[src/rtl/perf_measure_ctrl.sv]
// Sequencer that gates an external cycle counter between start/stop triggers.
// Host commands in, counter en/clr out, captured result/wraps/state out.
module perf_measure_ctrl #(
  parameter int NBITS = 32,
  parameter int NTRIG = 4,
  parameter int SELW  = 2
) (
  input  logic             clk,
  input  logic             reset,
  input  logic             cmd_valid,
  output logic             cmd_ready,
  input  logic [1:0]       cmd_op,
  input  logic [SELW-1:0]  cmd_start_sel,
  input  logic [SELW-1:0]  cmd_stop_sel,
  input  logic [NTRIG-1:0] trig,
  input  logic [NBITS-1:0] count_in,
  output logic             cnt_en,
  output logic             cnt_clr,
  output logic [NBITS-1:0] result,
  output logic [7:0]       wraps,
  output logic [2:0]       state_o,
  output logic             done,
  output logic             cmd_err
);

  localparam logic [2:0] S_IDLE = 3'd0;
  localparam logic [2:0] S_ARMD = 3'd1;
  localparam logic [2:0] S_RUN  = 3'd2;
  localparam logic [2:0] S_CAPT = 3'd3;
  localparam logic [2:0] S_DONE = 3'd4;

  localparam logic [1:0] OP_ARM = 2'd1;
  localparam logic [1:0] OP_ABT = 2'd2;
  localparam logic [1:0] OP_CLR = 2'd3;

  logic [2:0]      state;
  logic [2:0]      state_nx;
  logic [SELW-1:0] start_sel;
  logic [SELW-1:0] stop_sel;
  logic [7:0]      acc;

  logic accept;
  logic quiet;
  logic busy;
  logic arm_ok;
  logic arm_bad;
  logic clr_ok;
  logic clr_bad;
  logic abort;
  logic start_hit;
  logic stop_hit;

  assign accept  = cmd_valid && cmd_ready;
  assign quiet   = (state == S_IDLE) || (state == S_DONE);
  assign busy    = (state == S_ARMD) || (state == S_RUN);
  assign arm_ok  = accept && (cmd_op == OP_ARM) && quiet;
  assign arm_bad = accept && (cmd_op == OP_ARM) && busy;
  assign clr_ok  = accept && (cmd_op == OP_CLR) && quiet;
  assign clr_bad = accept && (cmd_op == OP_CLR) && busy;
  assign abort   = accept && (cmd_op == OP_ABT);

  assign start_hit = trig[start_sel];
  assign stop_hit  = trig[stop_sel];

  // Counter is cleared with the controller and again on every legal ARM,
  // so it reads zero in ARMED and counts only RUNNING cycles.
  assign cnt_clr = reset || arm_ok;
  assign state_o = state;

  always_ff @(posedge clk) begin
    if (reset) state <= S_IDLE;
    else       state <= state_nx;
  end

  always_comb begin
    state_nx = state;
    unique case (state)
      S_IDLE, S_DONE: begin
        if (arm_ok)               state_nx = S_ARMD;
        else if (clr_ok || abort) state_nx = S_IDLE;
      end
      S_ARMD: begin
        // Abort has priority over a coincident trigger.
        if (abort)          state_nx = S_IDLE;
        else if (start_hit) state_nx = S_RUN;
      end
      S_RUN: begin
        if (abort)         state_nx = S_IDLE;
        else if (stop_hit) state_nx = S_CAPT;
      end
      S_CAPT:  state_nx = S_DONE;
      default: state_nx = S_IDLE;
    endcase
  end

  always_comb begin
    cmd_ready = (state != S_CAPT);
    cnt_en    = (state == S_RUN);
    done      = (state == S_DONE);
  end

  always_ff @(posedge clk) begin
    if (reset) begin
      start_sel <= '0;
      stop_sel  <= '0;
      acc       <= '0;
      result    <= '0;
      wraps     <= '0;
      cmd_err   <= 1'b0;
    end else begin
      cmd_err <= arm_bad || clr_bad;
      if (arm_ok) begin
        start_sel <= cmd_start_sel;
        stop_sel  <= cmd_stop_sel;
        acc       <= '0;
      end
      // All-ones now means the counter wraps on this edge.
      if (state == S_RUN && (&count_in) && acc != 8'hff)
        acc <= acc + 8'd1;
      if (state == S_CAPT) begin
        result <= count_in;
        wraps  <= acc;
      end
      if (clr_ok) begin
        result <= '0;
        wraps  <= '0;
      end
    end
  end

endmodule

[config.mk]
export PLATFORM = asap7
export DESIGN_NAME = perf_measure_ctrl
export DESIGN_NICKNAME = d
export VERILOG_FILES = /design/src/rtl/perf_measure_ctrl.sv
export SDC_FILE = /design/constraint.sdc
export NUM_CORES = 1
export LEC_CHECK = 0
export BUFFER_PORTS_ARGS = -buffer_cell BUFx2_ASAP7_75t_R
export CAP_MARGIN = 5
export CORE_ASPECT_RATIO = 1.4
export CORE_MARGIN = 2
export CORE_UTILIZATION = 54
export CORNER = WC
export CTS_CLUSTER_DIAMETER = 50
export DETAILED_ROUTE_END_ITERATION = 8
export PLACE_DENSITY = 0.84
export SYNTH_ARGS = -nofsm -noshare
export SYNTH_HDL_FRONTEND = slang
export SYNTH_SLANG_ARGS = --single-unit
export TNS_END_PERCENT = 50
[constraint.sdc]
# times in ps, capacitances in fF
create_clock -name clk -period 710 [get_ports clk]
set_input_delay 35.5 -clock clk [delete_from_list [all_inputs] [get_ports clk]]
set_output_delay 35.5 -clock clk [all_outputs]
set_load 2 [all_outputs]
[asap7_excerpts/config.mk]
# Some lines of asap7/config.mk
# The design's config.mk overrides what is set with ?=.
export DONT_USE_CELLS          = *x1p*_ASAP7* *xp*_ASAP7*
export DONT_USE_CELLS          += SDF* ICG*
export IO_PLACER_H             ?= M4
export IO_PLACER_V             ?= M5
export PLACE_DENSITY ?= 0.60
export MIN_ROUTING_LAYER       ?= M2
export MIN_CLK_ROUTING_LAYER   ?= M4
export MAX_ROUTING_LAYER       ?= M7
[asap7_excerpts/tech.lef]
# Some lines of asap7/lef/asap7_tech_1x_201209.lef
LAYER M2
  TYPE ROUTING ;
  DIRECTION HORIZONTAL ;
  WIDTH 0.018 ;
  PITCH 0.045 0.036 ;
END M2
LAYER M3
  TYPE ROUTING ;
  DIRECTION VERTICAL ;
  PITCH 0.036 ;
  WIDTH 0.018 ;
END M3
LAYER M4
  TYPE ROUTING ;
  DIRECTION HORIZONTAL ;
  PITCH 0.048 ;
  WIDTH 0.024 ;
END M4
LAYER M5
  TYPE ROUTING ;
  DIRECTION VERTICAL ;
  PITCH 0.048 ;
  WIDTH 0.024 ;
END M5
LAYER M6
  TYPE ROUTING ;
  DIRECTION HORIZONTAL ;
  PITCH 0.064 ;
  WIDTH 0.032 ;
END M6
LAYER M7
  TYPE ROUTING ;
  DIRECTION VERTICAL ;
  PITCH 0.064 ;
  WIDTH 0.032 ;
  TYPE ROUTING ;
  DIRECTION VERTICAL ;
END M7
# Some lines of asap7/lef/asap7sc7p5t_28_R_1x_220121a.lef
SITE asap7sc7p5t
  CLASS CORE ;
  SIZE 0.054 BY 0.270 ;
END asap7sc7p5t
[asap7_excerpts/setRC.tcl]
# Some lines of asap7/setRC.tcl
# Resistance in kohm and capacitance in fF, per um of wire. Final timing uses extracted values instead.
set_layer_rc -layer M2 -resistance 4.62311E-02 -capacitance 1.84542E-01
set_layer_rc -layer M3 -resistance 3.63251E-02 -capacitance 1.53955E-01
set_layer_rc -layer M4 -resistance 2.03083E-02 -capacitance 1.89434E-01
set_layer_rc -layer M5 -resistance 1.93005E-02 -capacitance 1.71593E-01
set_layer_rc -layer M6 -resistance 1.18619E-02 -capacitance 1.76146E-01
set_layer_rc -layer M7 -resistance 1.25311E-02 -capacitance 1.47030E-01
set_wire_rc -signal -resistance 3.23151E-02 -capacitance 1.73323E-01
set_wire_rc -clock -resistance 5.13971E-02 -capacitance 1.44549E-01
[asap7_excerpts/cells.lib]
/* Parts of the Liberty data used for synthesis and timing (excerpt, values as in the source).
   Cells: for some kinds of gate, the type with the most instances after synthesis of the first run.
   Some cells of the worst setup path after layout of the first run are included. Some of that
   path's arcs have their delay table, with only the index points near the path's slews and loads.
   All files have the units and conditions of the first. Everything else is left out. */
/* asap7/lib/NLDM/asap7sc7p5t_INVBUF_RVT_SS_nldm_220122.lib.gz */
library (asap7sc7p5t_INVBUF_RVT_SS_nldm_211120) {
  delay_model : table_lookup;
  capacitive_load_unit (1,ff);
  leakage_power_unit : "1pW";
  time_unit : "1ps";
  voltage_unit : "1V";
  input_threshold_pct_fall : 50;
  input_threshold_pct_rise : 50;
  nom_temperature : 100;
  nom_voltage : 0.63;
  output_threshold_pct_fall : 50;
  output_threshold_pct_rise : 50;
  slew_lower_threshold_pct_fall : 10;
  slew_lower_threshold_pct_rise : 10;
  slew_upper_threshold_pct_fall : 90;
  slew_upper_threshold_pct_rise : 90;
  operating_conditions (PVT_0P63V_100C) {
    process : 1;
    temperature : 100;
    voltage : 0.63;
  }
  lu_table_template (delay_template_7x7_x1) {
    variable_1 : input_net_transition;
    variable_2 : total_output_net_capacitance;
  }
  cell (BUFx2_ASAP7_75t_R) {
    area : 0.0729;
    leakage_power () {
      value : 1885.9;
    }
    pin (Y) {
      direction : output;
      function : "A";
      max_capacitance : 92.16;
    }
    pin (A) {
      direction : input;
      capacitance : 0.5065;
      rise_capacitance : 0.5065;
      fall_capacitance : 0.506375;
    }
  }
  cell (BUFx5_ASAP7_75t_R) {
    area : 0.11664;
    pin (Y) {
      direction : output;
      function : "A";
      max_capacitance : 184.32;
      timing () {
        related_pin : "A";
        timing_sense : positive_unate;
        timing_type : combinational;
        cell_rise (delay_template_7x7_x1) {
          index_1 ("80, 160, 320");
          index_2 ("23.04, 46.08, 92.16");
          values ( \
            "82.1981, 112.096, 171.504", \
            "99.8449, 129.812, 189.369", \
            "124.484, 154.519, 213.86" \
          );
        }
      }
    }
    pin (A) {
      direction : input;
      capacitance : 0.587514;
      rise_capacitance : 0.58747;
      fall_capacitance : 0.587514;
    }
  }
  cell (INVx1_ASAP7_75t_R) {
    area : 0.04374;
    leakage_power () {
      value : 707.158;
    }
    pin (Y) {
      direction : output;
      function : "!A";
      max_capacitance : 46.08;
      timing () {
        related_pin : "A";
        timing_sense : negative_unate;
        timing_type : combinational;
        cell_rise (delay_template_7x7_x1) {
          index_1 ("20, 40, 80, 160");
          index_2 ("1.44, 2.88");
          values ( \
            "20.0288, 29.3156", \
            "26.8262, 36.9058", \
            "36.0015, 49.924", \
            "47.861, 67.3146" \
          );
        }
      }
    }
    pin (A) {
      direction : input;
      capacitance : 0.578766;
      rise_capacitance : 0.578766;
      fall_capacitance : 0.578112;
    }
  }
}
/* asap7/lib/NLDM/asap7sc7p5t_OA_RVT_SS_nldm_211120.lib.gz */
library (asap7sc7p5t_OA_RVT_SS_nldm_211120) {
  cell (OA211x2_ASAP7_75t_R) {
    area : 0.11664;
    leakage_power () {
      value : 2244.72;
    }
    pin (Y) {
      direction : output;
      function : "(A1 * B * C) + (A2 * B * C)";
      max_capacitance : 92.16;
    }
    pin (A1) {
      direction : input;
      capacitance : 0.452518;
      rise_capacitance : 0.450054;
      fall_capacitance : 0.452518;
    }
    pin (A2) {
      direction : input;
      capacitance : 0.481403;
      rise_capacitance : 0.481403;
      fall_capacitance : 0.480953;
    }
    pin (B) {
      direction : input;
      capacitance : 0.364942;
      rise_capacitance : 0.364942;
      fall_capacitance : 0.359935;
    }
    pin (C) {
      direction : input;
      capacitance : 0.375156;
      rise_capacitance : 0.375156;
      fall_capacitance : 0.368269;
    }
  }
}
/* asap7/lib/NLDM/asap7sc7p5t_SEQ_RVT_SS_nldm_220123.lib */
library (asap7sc7p5t_SEQ_RVT_SS_nldm_220123) {
  lu_table_template (delay_template_7x7) {
    variable_1 : input_net_transition;
    variable_2 : total_output_net_capacitance;
  }
  cell (DFFHQNx1_ASAP7_75t_R) {
    area : 0.2916;
    leakage_power () {
      value : 3148.24;
    }
    pin (QN) {
      direction : output;
      function : "IQN";
      max_capacitance : 46.08;
      timing () {
        related_pin : "CLK";
        timing_sense : non_unate;
        timing_type : rising_edge;
        cell_fall (delay_template_7x7) {
          index_1 ("40, 80");
          index_2 ("1.44, 2.88, 5.76, 11.52");
          values ( \
            "89.5065, 102.591, 121.647, 152.842", \
            "100.137, 113.216, 132.27, 163.476" \
          );
        }
      }
    }
    pin (CLK) {
      direction : input;
      capacitance : 0.446638;
      rise_capacitance : 0.446567;
      fall_capacitance : 0.446638;
    }
    pin (D) {
      direction : input;
      capacitance : 0.524726;
      rise_capacitance : 0.524726;
      fall_capacitance : 0.518657;
    }
    ff (IQN,IQNN) {
      clocked_on : "CLK";
      next_state : "!D";
    }
  }
}
/* asap7/lib/NLDM/asap7sc7p5t_SIMPLE_RVT_SS_nldm_211120.lib.gz */
library (asap7sc7p5t_SIMPLE_RVT_SS_nldm_211120) {
  lu_table_template (delay_template_7x7_x1) {
    variable_1 : input_net_transition;
    variable_2 : total_output_net_capacitance;
  }
  cell (NAND2x1_ASAP7_75t_R) {
    area : 0.08748;
    leakage_power () {
      value : 1019.9;
    }
    pin (Y) {
      direction : output;
      function : "(!A) + (!B)";
      max_capacitance : 46.08;
    }
    pin (A) {
      direction : input;
      capacitance : 0.924899;
      rise_capacitance : 0.924899;
      fall_capacitance : 0.89242;
    }
    pin (B) {
      direction : input;
      capacitance : 0.924444;
      rise_capacitance : 0.924352;
      fall_capacitance : 0.924444;
    }
  }
  cell (OR3x1_ASAP7_75t_R) {
    area : 0.08748;
    pin (Y) {
      direction : output;
      function : "(A) + (B) + (C)";
      max_capacitance : 46.08;
      timing () {
        related_pin : "A";
        timing_sense : positive_unate;
        timing_type : combinational;
        cell_rise (delay_template_7x7_x1) {
          index_1 ("40, 80, 160");
          index_2 ("5.76, 11.52, 23.04");
          values ( \
            "62.7723, 99.6396, 173.184", \
            "70.1864, 107.098, 180.652", \
            "80.0881, 117.126, 190.811" \
          );
        }
      }
    }
    pin (A) {
      direction : input;
      capacitance : 0.549179;
      rise_capacitance : 0.549179;
      fall_capacitance : 0.548439;
    }
    pin (B) {
      direction : input;
      capacitance : 0.510903;
      rise_capacitance : 0.504309;
      fall_capacitance : 0.510903;
    }
    pin (C) {
      direction : input;
      capacitance : 0.511424;
      rise_capacitance : 0.50249;
      fall_capacitance : 0.511424;
    }
  }
}
=== After elaboration in Yosys (flattened, before gate mapping) ===
Index checks and enable logic that the tools add are counted.
W data, S select, Z words.

* Flip-flop bits (word level): 56
* Logic and storage cells: 56
* Memories: 0
* Input port bits: 45
* RAM bits: 0
* Output and inout bits: 48
* ROM bits: 0
* Latch bits: 0

* Equal/unequal tests: 12
* $mul: 0
* Reductions and logical operators: 21
* Muxes and demuxes: 13
* Shift-type cells: 0
* Add/subtract/negate cells: 1
* Magnitude comparators: 2
* Bitwise gates (word level): 0
* Divide/modulo/power cells: 0

{| class="wikitable"
|+ Operator list
! operator !! count
|-
| $reduce_and A32 Y1 || 1
|-
| $mux W3 || 6
|-
| $mux W8 || 2
|-
| $pmux W3 S4 || 1
|-
| $logic_and A1 B1 Y1 || 10
|-
| $add A8 B1 Y8 const B || 1
|-
| $ne A8 B8 Y1 const B || 1
|-
| $eq A3 B2 Y1 const B || 2
|-
| $lt A2 B3 Y1 const B || 2
|-
| $ne A3 B3 Y1 const B || 2
|-
| $logic_or A1 B1 Y1 || 5
|-
| $bmux W1 S2 || 2
|-
| $eq A2 B2 Y1 const B || 2
|-
| $reduce_or A2 Y1 || 2
|-
| $eq A3 B1 Y1 const B || 1
|-
| $eq A3 B3 Y1 const B || 1
|-
| $logic_not A3 Y1 || 1
|-
| $ne A3 B1 Y1 const B || 1
|-
| $ne A3 B2 Y1 const B || 1
|-
| $reduce_and A3 Y1 || 1
|-
| $eq A2 B1 Y1 const B || 1
|-
| $mux W1 || 2
|-
| $reduce_bool A2 Y1 || 1
|}

=== Depth between registers and ports, before layout ===
Gate-level depths: netlist of the first run.

* Depth after elaboration: 8
* Depth in mapped cells: 7

=== Least setup slack after synthesis of the first run ===
OpenSTA, ideal clock, no wires.

* Path kind: reg2reg
* From: register acc[0]
* To: register acc[3]
* Path slack: 288.7 ps
* Cell stages (with the launch flop): 7
* Arrival time: 391.8 ps
* Path buffers: 1
* Setup time: 29.6 ps
* Period minus slack after synthesis: 421.3 ps
* Path through: DFFHQNx1 BUFx6f OR5x1 OR4x1 AND2x4 AOI21x1 AO221x2

* Longest elaborated chain between the ends: 3
* Elaborated cells between the ends (all ways): 5

{| class="wikitable"
|+ Ends and longest elaborated chain
! what !! line !! text
|-
| from (decl) || 40 || <nowiki>logic [7:0] acc;</nowiki>
|-
| from (signal assigned) || 119 || <nowiki>acc <= acc + 8'd1;</nowiki>
|-
| branches (longest 3 deep; another with $add A8 B1 Y8) || -- ||
|}

Parallel ways; which one is timed is not known.
A chain may end at the register's enable or synchronous reset.

=== Worst setup path in the final report of the first run ===
* From: register state[2], in the netlist state_o[2]
* To: output port cmd_ready

* Longest elaborated chain between the ends: 1

{| class="wikitable"
|+ Ends and longest elaborated chain
! what !! line !! text
|-
| from (decl) || 36 || <nowiki>logic [2:0] state;</nowiki>
|-
| from (signal assigned) || 72 || <nowiki>else state <= state_nx;</nowiki>
|-
| $ne A3 B2 Y1 || 97 || <nowiki>cmd_ready = (state != S_CAPT);</nowiki>
|-
| to (decl) || 11 || <nowiki>output logic cmd_ready,</nowiki>
|}

No other way between the ends.

=== Cells and area after synthesis of the first run, for the excerpt's cell types ===
{| class="wikitable"
|+ Cells by type
! library cell !! count !! total area (um^2)
|-
| INVx1 || 63 || 2.756
|-
| BUFx2 || 57 || 4.155
|-
| DFFHQNx1 || 56 || 16.330
|-
| NAND2x1 || 52 || 4.549
|-
| OA211x2 || 51 || 5.949
|-
| OR3x1 || 7 || 0.612
|-
| BUFx5 || 1 || 0.117
|-
| types not in the excerpt (23) || 66 || 7.013
|-
| all cells || 353 || 41.480
|}

=== Worst setup path after layout of the first run, arc by arc ===
With extracted wires. A load is pins plus wire; the timer also models wire resistance, so a delay can differ from the table's value at that load.

* Path kind: reg2out
* Clock arrival at the launching flip-flop: 88.1 ps

{| class="wikitable"
|+ Arc by arc
! library cell !! timing arc !! transitions !! input wire delay (ps) !! input transition (ps) !! fanout !! load (fF) !! arc delay (ps) !! output arrival (ps)
|-
| DFFHQNx1 || CLK to QN || rise to fall || 0.0 || 77.7 || 6 || 4.16 || 120.9 || 209.0
|-
| INVx1 || A to Y || fall to rise || 0.2 || 69.3 || 4 || 2.64 || 44.2 || 253.4
|-
| OR3x1 || A to Y || rise to rise || 0.1 || 54.7 || 9 || 7.11 || 73.7 || 327.2
|-
| BUFx5 || A to Y || rise to rise || 0.6 || 110.6 || 57 || 45.68 || 112.0 || 439.8
|-
| BUFx2 || A to Y || rise to rise || 7.0 || 153.2 || 1 || 2.33 || 63.2 || 510.0
|}

* Arrival time: 510.3 ps
* Required time: 674.5 ps
* Path slack: 164.2 ps

==> qor.yml, run 1 <==
pwr:
  netSwitchingPower_mw: 0.0332
  peakVddDrop_uv: 1090
  power_frac_comb_pct: 13.5
  finalPower_mw: 0.141
  sequentialPowerShare_pct: 54.5
  p_per_area_nw_per_um2: 2830
  swShare_pct: 23.5
  clockPowerShare_pct: 32.1
  power_leakage_nw: 704
  intPower_mw: 0.107
worst_setup_path:
  critPathMaxFanout: 57
  r2r_cells: 5
  end_kind: "primary output"
  start_kind: "flip-flop"
  cp.arrival_ps: 510
  path_class: "reg -> out"
  rrSetupSlack_ps: 235
  worstReg2RegStart: "state_o[0]$_SDFFE_PP0P_"
  cp.required_ps: 675
  rr_endpoint: "acc[5]$_SDFFE_PP0P_"
final_layout:
  multi_input_area_um2: 17.6
  final_common_cell: "BUFx2"
  syn2layout_area_growth_pct: 20.5
  final_cell_mix: "BUFx2 (140), INVx1 (63), DFFHQNx1 (56)"
  layout-drive-gt1-share_pct: 49.4
  design_area_um2: 50.0
  utilization_pct: 68.1
  n_antenna_cell: 0
  fillers: 387
  final-seq-area_um2: 16.3
  layout.nets: 479
synth:
  ys_warn_count: 1
  synth_top_area_share_pct: 39.4
  synth_area_um2: 41.5
  synthTopCellsByArea: "DFFHQNx1 (39%), OA211x2 (14%), NAND2x1 (11%)"
  synth.net_count: 398
  synth.distinct_cells: 30
  syn_avg_cell_area_um2: 0.118
  yosysTopAreaCell: "DFFHQNx1"
  synthCells: 353
  ys_ff_latch: 56
  ys_seq_area_share_pct: 39.4
hold_path:
  hold_end: "result[0]$_SDFFE_PP0P_"
  holdCritStartpoint: "count_in[0]"
  hold_path_class: "in -> reg"
  hold-path-cell-count: 3
floorplan:
  initial_core_util_pct: 56.5
  core_um2: 73.4
  die_w_um: 11.4
  rows: 37
  die-area_um2: 164
  ioPinCount: 93
  die_h_um: 14.4
route:
  drc: 0
  dr.first_iter.drc_count: 162
  ant_nets: 0
  route.vias.total: 3123
  drt_pass1_iterations: 3
  route.detailed.vias_per_inst: 6.14
  routed_wl_um: 940
  wl_per_cell_um: 1.85
global_route:
  top_usage_layer: "M3"
  grt_use_m4_pct: 3.08
  grt_pass1_vias: 3062
  overflow: 0
  grt_pass1_wl_um: 1490
  grt_max_degree: 58
  gr-usage-all-layers_pct: 6.80
  grt_util_m2_pct: 13.1
  m3_usage_pct: 14.0
clock_network:
  clkLatencyLatePin_ps: 89
  clock-sinks: 56
  cts_root_buffer: "BUFx2"
  ctsResizeCount: 0
  cts_setup_buffers: 0
  cts_tree: "done"
  numCtsBuffers: 5
  clk_pin_slew_ps: 81
  htreeDepth: 2
  clk_path_buf_depth: 2
sta:
  fin_crit_ps: 546
  final-max-slew-violation-count: 0
  relSlewSlack_pct: 16.2
  setup_violations: 0
  worst_pin_slew_ps: 268
  tns_ps: 0
  skew_ps: 10.4
  rsz0062_at_grt: "false"
  fin_crit_sh_pct: 76.9
  finalWorstSetupSlack_ps: 164
  clock.fmax_mhz: 1830
  hold_viol_final: 0
placement:
  pre_cts_slack_ps: 256
  hpwl_um: 687
  placed_area_um2: 45.9
  gp_congestion: 0.538
  io_buffers: 92
outcome:
  outcome: "finished clean"
flow_run:
  maxCapViolCount: 0
## stage by stage
step / hold WS, ps / std cells
floorplan: 48.1 / 353
finish: 7.87 / 509
global placement: 87.8 / 460
CTS: 1.75 / 507
global route: 0.0116 / 509
detailed placement: 86.5 / 460
## synth_stat cells
| library cell | n |
|---|---|
| AO21x2 | 2 |
| AND3x1 | 7 |
| AND5x1 | 6 |
| AOI211x1 | 1 |
| OR4x1 | 4 |
| AND3x2 | 1 |
| OR2x4 | 1 |
| INVx1 | 63 |
| DFFHQNx1 | 56 |
| AO21x1 | 4 |
| AOI21x1 | 3 |
| BUFx4f | 1 |
| OR3x1 | 7 |
| AND4x1 | 6 |
| AND2x4 | 1 |
| OR5x1 | 1 |
| NOR2x1 | 10 |
| AND4x2 | 4 |
| AND2x2 | 1 |
| BUFx2 | 57 |
| AO33x2 | 1 |
| BUFx5 | 1 |
| NAND2x1 | 52 |
| XOR2x2 | 1 |
| BUFx3 | 2 |
| BUFx6f | 1 |
| INVx2 | 1 |
| OA21x2 | 4 |
| AO221x2 | 3 |
| OA211x2 | 51 |
## cell families (layout without fill, tap and decap cells)
logic type / count (synthesis) / after routing / share of synthesized area (%)
flops: 56 / 56 / 39.4
xor+xnor: 1 / 1 / 0.387
simple gates: 101 / 101 / 22.7
buf+inv: 126 / 208 / 18.1
compound gates: 69 / 69 / 19.4
## worst max-delay path: stages (launching register included)
cell and delay [ps]:
DFFHQNx1 121, INVx1 44, OR3x1 74, BUFx5 112
BUFx2 63
## metal layers
metal  vias to the layer above  routed length (µm)
M7                           -                   0
M6                           0                   0
M5                           0                  61
M4                          48                  93
M3                         175                 454
M2                        1612                 330
M1                        1288                   -
## worst max path at each step
stage | start | slack (ps) | to
floorplan | acc[0]$_SDFFE_PP0P_ | 289 | acc[3]$_SDFFE_PP0P_
global placement | acc[0]$_SDFFE_PP0P_ | 257 | acc[4]$_SDFFE_PP0P_
detailed placement | state_o[0]$_SDFFE_PP0P_ | 256 | acc[3]$_SDFFE_PP0P_
CTS | state_o[2]$_SDFFE_PP0P_ | 166 | cmd_ready
global route | state_o[2]$_SDFFE_PP0P_ | 138 | cmd_ready
finish | state_o[2]$_SDFFE_PP0P_ | 164 | cmd_ready
## layout make-up
type	instances	share of cell area, %
Multi-Input combinational cell	171	35.3
Sequential cell	56	32.7
Timing Repair Buffer	136	19.9
Inverter	64	5.63
Tap cell	74	4.32
Clock buffer	7	2.01
Clock inverter	1	0.146
## state kept, by name (all words and copies together) (netlist names)
name / flops
acc: 8
stop_sel: 2
state_o: 3
result: 32
start_sel: 2
wraps: 8
cmd_err: 1
## repair_timing
item / CTS / global route
setup endpoints to repair: 0 / 0
hold endpoints to repair: 38 / 2
hold buffers: 39 / 2
## power by group through the flow
stage	Combinational (mW)	Clock [mW]	Sequential, mW
6_report	0.0190	0.0453	0.0769
5_1_grt	0.0200	0.0477	0.0771
4_1_cts	0.0188	0.0458	0.0769
3_5_place_dp	0.0159	0	0.0799
3_3_place_gp	0.0157	0	0.0799
2_1_floorplan	0.0116	0	0.0794
No activity file was read; power rests on OpenSTA's default activity.
==> run 2: changes to the inputs <==
- ABC_AREA: unset -> 1
- PLACE_DENSITY: 0.84 -> 0.83
- clock period: 710 -> 541 ps (I/O delays scaled with it)
==> run 2 against run 1 <==
Critical path type is now reg -> reg. Highest routed layer unchanged. Critical path depth grew 5. Final cell count grew 17%. Sequential cell count is the same. Largest cell class unchanged.
==> qor.yml, run 2 <==
placement:
  io_buffers: 92
  placed_area_um2: 52.8
  hpwl_um: 781
  gp_congestion: 0.562
route:
  wl_per_cell_um: 1.71
  route.detailed.vias_per_inst: 5.99
  dr.first_iter.drc_count: 44
  route.vias.total: 3565
  drt_pass1_iterations: 4
  drc: 0
  routed_wl_um: 1020
  ant_nets: 0
worst_setup_path:
  cp_slowest_stage_delay_ps: 130
  crit_path_frequent_cell: "AOI21x1"
  path_class: "reg -> reg"
  critPathMaxFanout: 42
  path_delay_family: "buffers and inverters"
  cpMaxStageDelayCell: "DFFHQNx1"
  path_buf_inv: 3
  cp.arrival_ps: 596
  end_kind: "flip-flop"
  critical_path.cell_chain: "INVx3, BUFx2, AND3x1, AND2x2, AOI21x1, AOI21x1, NAND2x1, AOI21x1, BUFx2"
  start_kind: "flip-flop"
  cp.required_ps: 619
clock_network:
  clk_path_buf_depth: 2
  clkLatencyLatePin_ps: 91
  cts_tree: "done"
  clk_pin_slew_ps: 77
  cts_setup_buffers: 0
  numCtsBuffers: 5
  clock-sinks: 56
  cts_root_buffer: "BUFx2"
  htreeDepth: 2
sta:
  skew_ps: 10.8
  relSlewSlack_pct: 29.0
  fin_crit_sh_pct: 95.7
  clock.fmax_mhz: 1930
  fin_crit_ps: 518
  final-max-slew-violation-count: 0
  tns_ps: 0
  worst_pin_slew_ps: 227
  whs_ps: 3.55
  rsz0062_at_grt: "false"
  hold_viol_final: 0
  setup_violations: 0
synth:
  synth_compound_area_share_pct: 17.0
  synth_common_cells: "INVx1 (63), DFFHQNx1 (56), AND2x2 (48), AND3x1 (47), NAND2x1 (44)"
  synth_area_um2: 44.6
  synth.distinct_cells: 23
  yosys.area_share.adder_pct: 0
  syn_avg_cell_area_um2: 0.113
  yosys.area_share.xor_xnor_pct: 0.360
  yosysMostFrequentCell: "INVx1"
  async_flop_share_pct: 0
  synth_top_flop_cell: "DFFHQNx1"
  synthTopCellsByArea: "DFFHQNx1 (37%), AND2x2 (9.4%), AND3x1 (9.2%)"
  ys_ff_latch: 56
  yosysTopAreaCell: "DFFHQNx1"
  synthCells: 393
  synth_comb_area_leader: "simple AND/OR/NAND/NOR gates"
  synth-simple-area-share_pct: 36.2
  ys_warn_count: 1
  ys_seq_area_share_pct: 36.6
  synth.net_count: 438
  synth_top_area_share_pct: 36.6
final_layout:
  n_antenna_cell: 0
  final_cell_mix: "BUFx2 (139), INVx1 (62), DFFHQNx1 (56)"
  layout.nets: 561
  layout-drive-gt1-share_pct: 41.0
  largest-register: "result"
  syn2layout_area_growth_pct: 25.9
  final_common_cell: "BUFx2"
  top_regs: "result (32), acc (8), wraps (8)"
  utilization_pct: 70.0
  design_area_um2: 56.1
  largest_reg_flops: 32
floorplan:
  initial_core_util_pct: 55.6
  die-area_um2: 172
  ioPinCount: 93
  rows: 39
  die_w_um: 11.7
  core_um2: 80.2
  die_h_um: 14.7
global_route:
  grt_pass1_vias: 3380
  overflow: 0
  grt_pass1_wl_um: 1580
  grt_max_degree: 43
  gr-usage-all-layers_pct: 7.02
pwr:
  peakVddDrop_uv: 1290
  finalPower_mw: 0.187
  p_per_area_nw_per_um2: 3330
  power_leakage_nw: 769
hold_path:
  hold_path_class: "in -> reg"
outcome:
  outcome: "finished clean"
flow_run:
  maxCapViolCount: 0
run 2: power breakdown:
part / internal (mW) / leakage, nW / switching, mW / total, mW
sequential: 0.0989 / 141 / 0.00205 / 0.101
clock: 0.0157 / 11.0 / 0.0298 / 0.0455
combinational: 0.0169 / 617 / 0.0224 / 0.0399
total: 0.132 / 769 / 0.0543 / 0.187
run 2: logic make-up (layout without fill, tap and decap cells):
kind of cell              Yosys count  in the layout
and+or+nand+nor                   175            175
buffers and inverters              84            208
AOI/OAI and AO/OA                  77             77
DFF                                56             56
xor gates and xnor gates            1              1
run 2: routing by layer:
metal  global-route usage, %  up-vias  wire length (µm)
M5                      3.50        0                85
M6                         0        0                 0
M4                      2.72       71                92
M2                      13.2     1818               344
M7                         0        -                 0
M1                         -     1478                 -
M3                      14.8      198               491
run 2: per-stage QoR:
stage	instances	setup WS, ps
after global routing	595	4.28
after floorplan	393	122
after global placement	551	69.5
after CTS	575	28.3
final	595	23.0
after detailed placement	551	63.3
run 2: worst paths after layout:
| check | from | to | slack, ps | cells past startpoint |
|---|---|---|---|---|
| worst min register to register | acc[6]$_SDFFE_PP0P_ | acc[6]$_SDFFE_PP0P_ | 100 | 3 |
| worst max-delay path | state_o[0]$_SDFFE_PP0P_ | state_o[2]$_SDFFE_PP0P_ | 23 | 9 |
| worst max register to register | state_o[0]$_SDFFE_PP0P_ | state_o[2]$_SDFFE_PP0P_ | 23 | 9 |
| worst min-delay path | count_in[8] | result[8]$_SDFFE_PP0P_ | 4 | 4 |
run 2: cell type report:
type	count	area, µm²
clock inverters	1	0.0729
inverters	66	3.05
fillers	441	24.1
multi-input cells	253	23.9
clock buffers	7	0.642
well taps	78	2.27
repair buffers	134	9.84
flip-flops and latches	56	16.3
run 2: worst register-to-register path: cells and delay by family (launching register included):
| kind | cells | stage delay (ps) |
|---|---|---|
| buffers and inverters | 3 | 175 |
| and+or+nand+nor | 3 | 130 |
| DFF | 1 | 130 |
| AOI/OAI and AO/OA | 3 | 72 |
run 2: what timing repair did:
item,4_1_cts,5_1_grt
resized for setup,0,0
endpoints found under the hold margin,10,20
hold buffers,16,20
==> run 3: changes to the inputs <==
- REMOVE_ABC_BUFFERS: unset -> 1
==> run 3 against run 2 <==
Final cell count is 1.0% higher. Combinational power is 3% higher. Via count is 1.7% higher. Worst setup slack better by 26 ps. Worst hold slack better by 2.4 ps. Non-clock buffer count is 6 higher. Cell area is 0.75% higher. Count of clock-buffer cells in the layout stayed put. Register-to-register slack better by 26 ps.
==> qor.yml, run 3 (synthesized netlist as in run 2, its figures left out) <==
clock_network:
  cts_root_buffer: "BUFx2"
  clock-sinks: 56
  cts_setup_buffers: 0
  numCtsBuffers: 5
  cts_tree: "done"
  htreeDepth: 2
  clk_path_buf_depth: 2
  clkLatencyLatePin_ps: 89
  clk_pin_slew_ps: 76
placement:
  dpl.cell_count: 550
  placed_area_um2: 52.7
  io_buffers: 92
  hpwl_um: 757
  pre_cts_slack_ps: 59.9
  gp_congestion: 0.581
floorplan:
  die_h_um: 14.7
  initial_core_util_pct: 55.6
  core_um2: 80.2
  rows: 39
  ioPinCount: 93
  die_w_um: 11.7
  die-area_um2: 172
final_layout:
  largest_reg_flops: 32
  utilization_pct: 70.5
  syn2layout_area_growth_pct: 26.8
  top_regs: "result (32), acc (8), wraps (8)"
  final_common_cell: "BUFx2"
  design_area_um2: 56.5
  layout.nets: 567
  n_antenna_cell: 0
  layout-drive-gt1-share_pct: 41.7
  final_cell_mix: "BUFx2 (143), INVx1 (62), DFFHQNx1 (56)"
  fin_cells: 601
  largest-register: "result"
worst_setup_path:
  cp_slowest_stage_delay_ps: 129
  rrSetupSlack_ps: 49
  worstSetupStartpoint: "state_o[0]$_SDFFE_PP0P_"
  start_kind: "flip-flop"
  cpMaxStageDelayCell: "DFFHQNx1"
  cp.arrival_ps: 567
  cp.required_ps: 616
  end_kind: "flip-flop"
  rr_endpoint: "state_o[2]$_SDFFE_PP0P_"
  worstReg2RegStart: "state_o[0]$_SDFFE_PP0P_"
  crit_end: "state_o[2]$_SDFFE_PP0P_"
  crit_path_frequent_cell: "AOI21x1"
  critical_path.cell_chain: "INVx3, BUFx2, AND3x1, AND2x2, AOI21x1, AOI21x1, NAND2x1, AOI21x1"
  path_class: "reg -> reg"
  r2r_cells: 8
  critPathMaxFanout: 42
sta:
  skew_ps: 9.44
  tns_ps: 0
  final-max-slew-violation-count: 0
  whs_ps: 5.94
  clock.fmax_mhz: 2030
  finalWorstSetupSlack_ps: 49.3
  fin_crit_ps: 492
  hold_viol_final: 0
  rsz0062_at_grt: "false"
  fin_crit_sh_pct: 90.9
  relSlewSlack_pct: 28.5
  setup_violations: 0
  worst_pin_slew_ps: 229
global_route:
  gr-usage-all-layers_pct: 6.93
  grt_pass1_vias: 3443
  grt_max_degree: 43
  grt_pass1_wl_um: 1560
  overflow: 0
flow_run:
  maxCapViolCount: 0
route:
  route.vias.total: 3625
  drt_pass1_iterations: 4
  routed_wl_um: 1030
  route.detailed.vias_per_inst: 6.03
  dr.first_iter.drc_count: 98
  ant_nets: 0
  drc: 0
  wl_per_cell_um: 1.71
pwr:
  power_frac_comb_pct: 22.1
  peakVddDrop_uv: 1240
  intPower_mw: 0.130
  sequentialPowerShare_pct: 54.5
  finalPower_mw: 0.185
  clockPowerShare_pct: 23.4
  p_per_area_nw_per_um2: 3280
  power_leakage_nw: 774
  netSwitchingPower_mw: 0.0549
  swShare_pct: 29.6
hold_path:
  hold_path_class: "in -> reg"
outcome:
  outcome: "finished clean"
run 3: cell count changes in the layout (fill, tap and decap cells not counted), sizes merged:
cell / delta
BUF: +6
run 3: cell type report:
cell class / instances / area, µm²
multi-input cells: 253 / 23.9
fillers: 446 / 23.6
flip-flops and latches: 56 / 16.3
repair buffers: 140 / 10.3
inverters: 66 / 3.06
well taps: 78 / 2.27
clock buffers: 7 / 0.598
clock inverters: 1 / 0.0729
run 3: per-layer routing:
layer	wire, µm	track usage, %	vias up
M7	0	0	-
M6	0	0	0
M5	63	3.04	0
M4	123	4.32	56
M3	514	14.6	203
M2	325	11.9	1876
M1	-	-	1490
run 3: worst min-delay path by stage:
stage,from,endpoint,slack (ps),depth (start not counted)
after detailed placement,reset,state_o[2]$_SDFFE_PP0P_,58,2
final,count_in[21],result[21]$_SDFFE_PP0P_,6,4
after CTS,count_in[22],result[22]$_SDFFE_PP0P_,0.2,4
after global routing,count_in[21],result[21]$_SDFFE_PP0P_,0.05,4
after global placement,reset,state_o[2]$_SDFFE_PP0P_,58,2
after floorplan,reset,acc[1]$_SDFFE_PP0P_,18,1
run 3: power by group through the flow:
stage               sequential (mW)  combinational, mW  clock, mW
floorplan                     0.105             0.0244          0
global placement              0.105             0.0363          0
detailed placement            0.105             0.0365          0
CTS                           0.101             0.0377     0.0436
global route                  0.101             0.0428     0.0467
finish                        0.101             0.0410     0.0433
run 3: worst max-delay path: cells and delay by family (launching register included):
family | cells | cell delay [ps]
buf+inv | 2 | 140
simple gates | 3 | 132
compound gates | 3 | 73
flops | 1 | 129
run 3: timing repair:
action | 4_1_cts | 5_1_grt
endpoints found under the setup margin | 0 | 1
hold endpoints to repair | 9 | 29
gates resized for setup | 0 | 1
hold buffers | 13 | 30
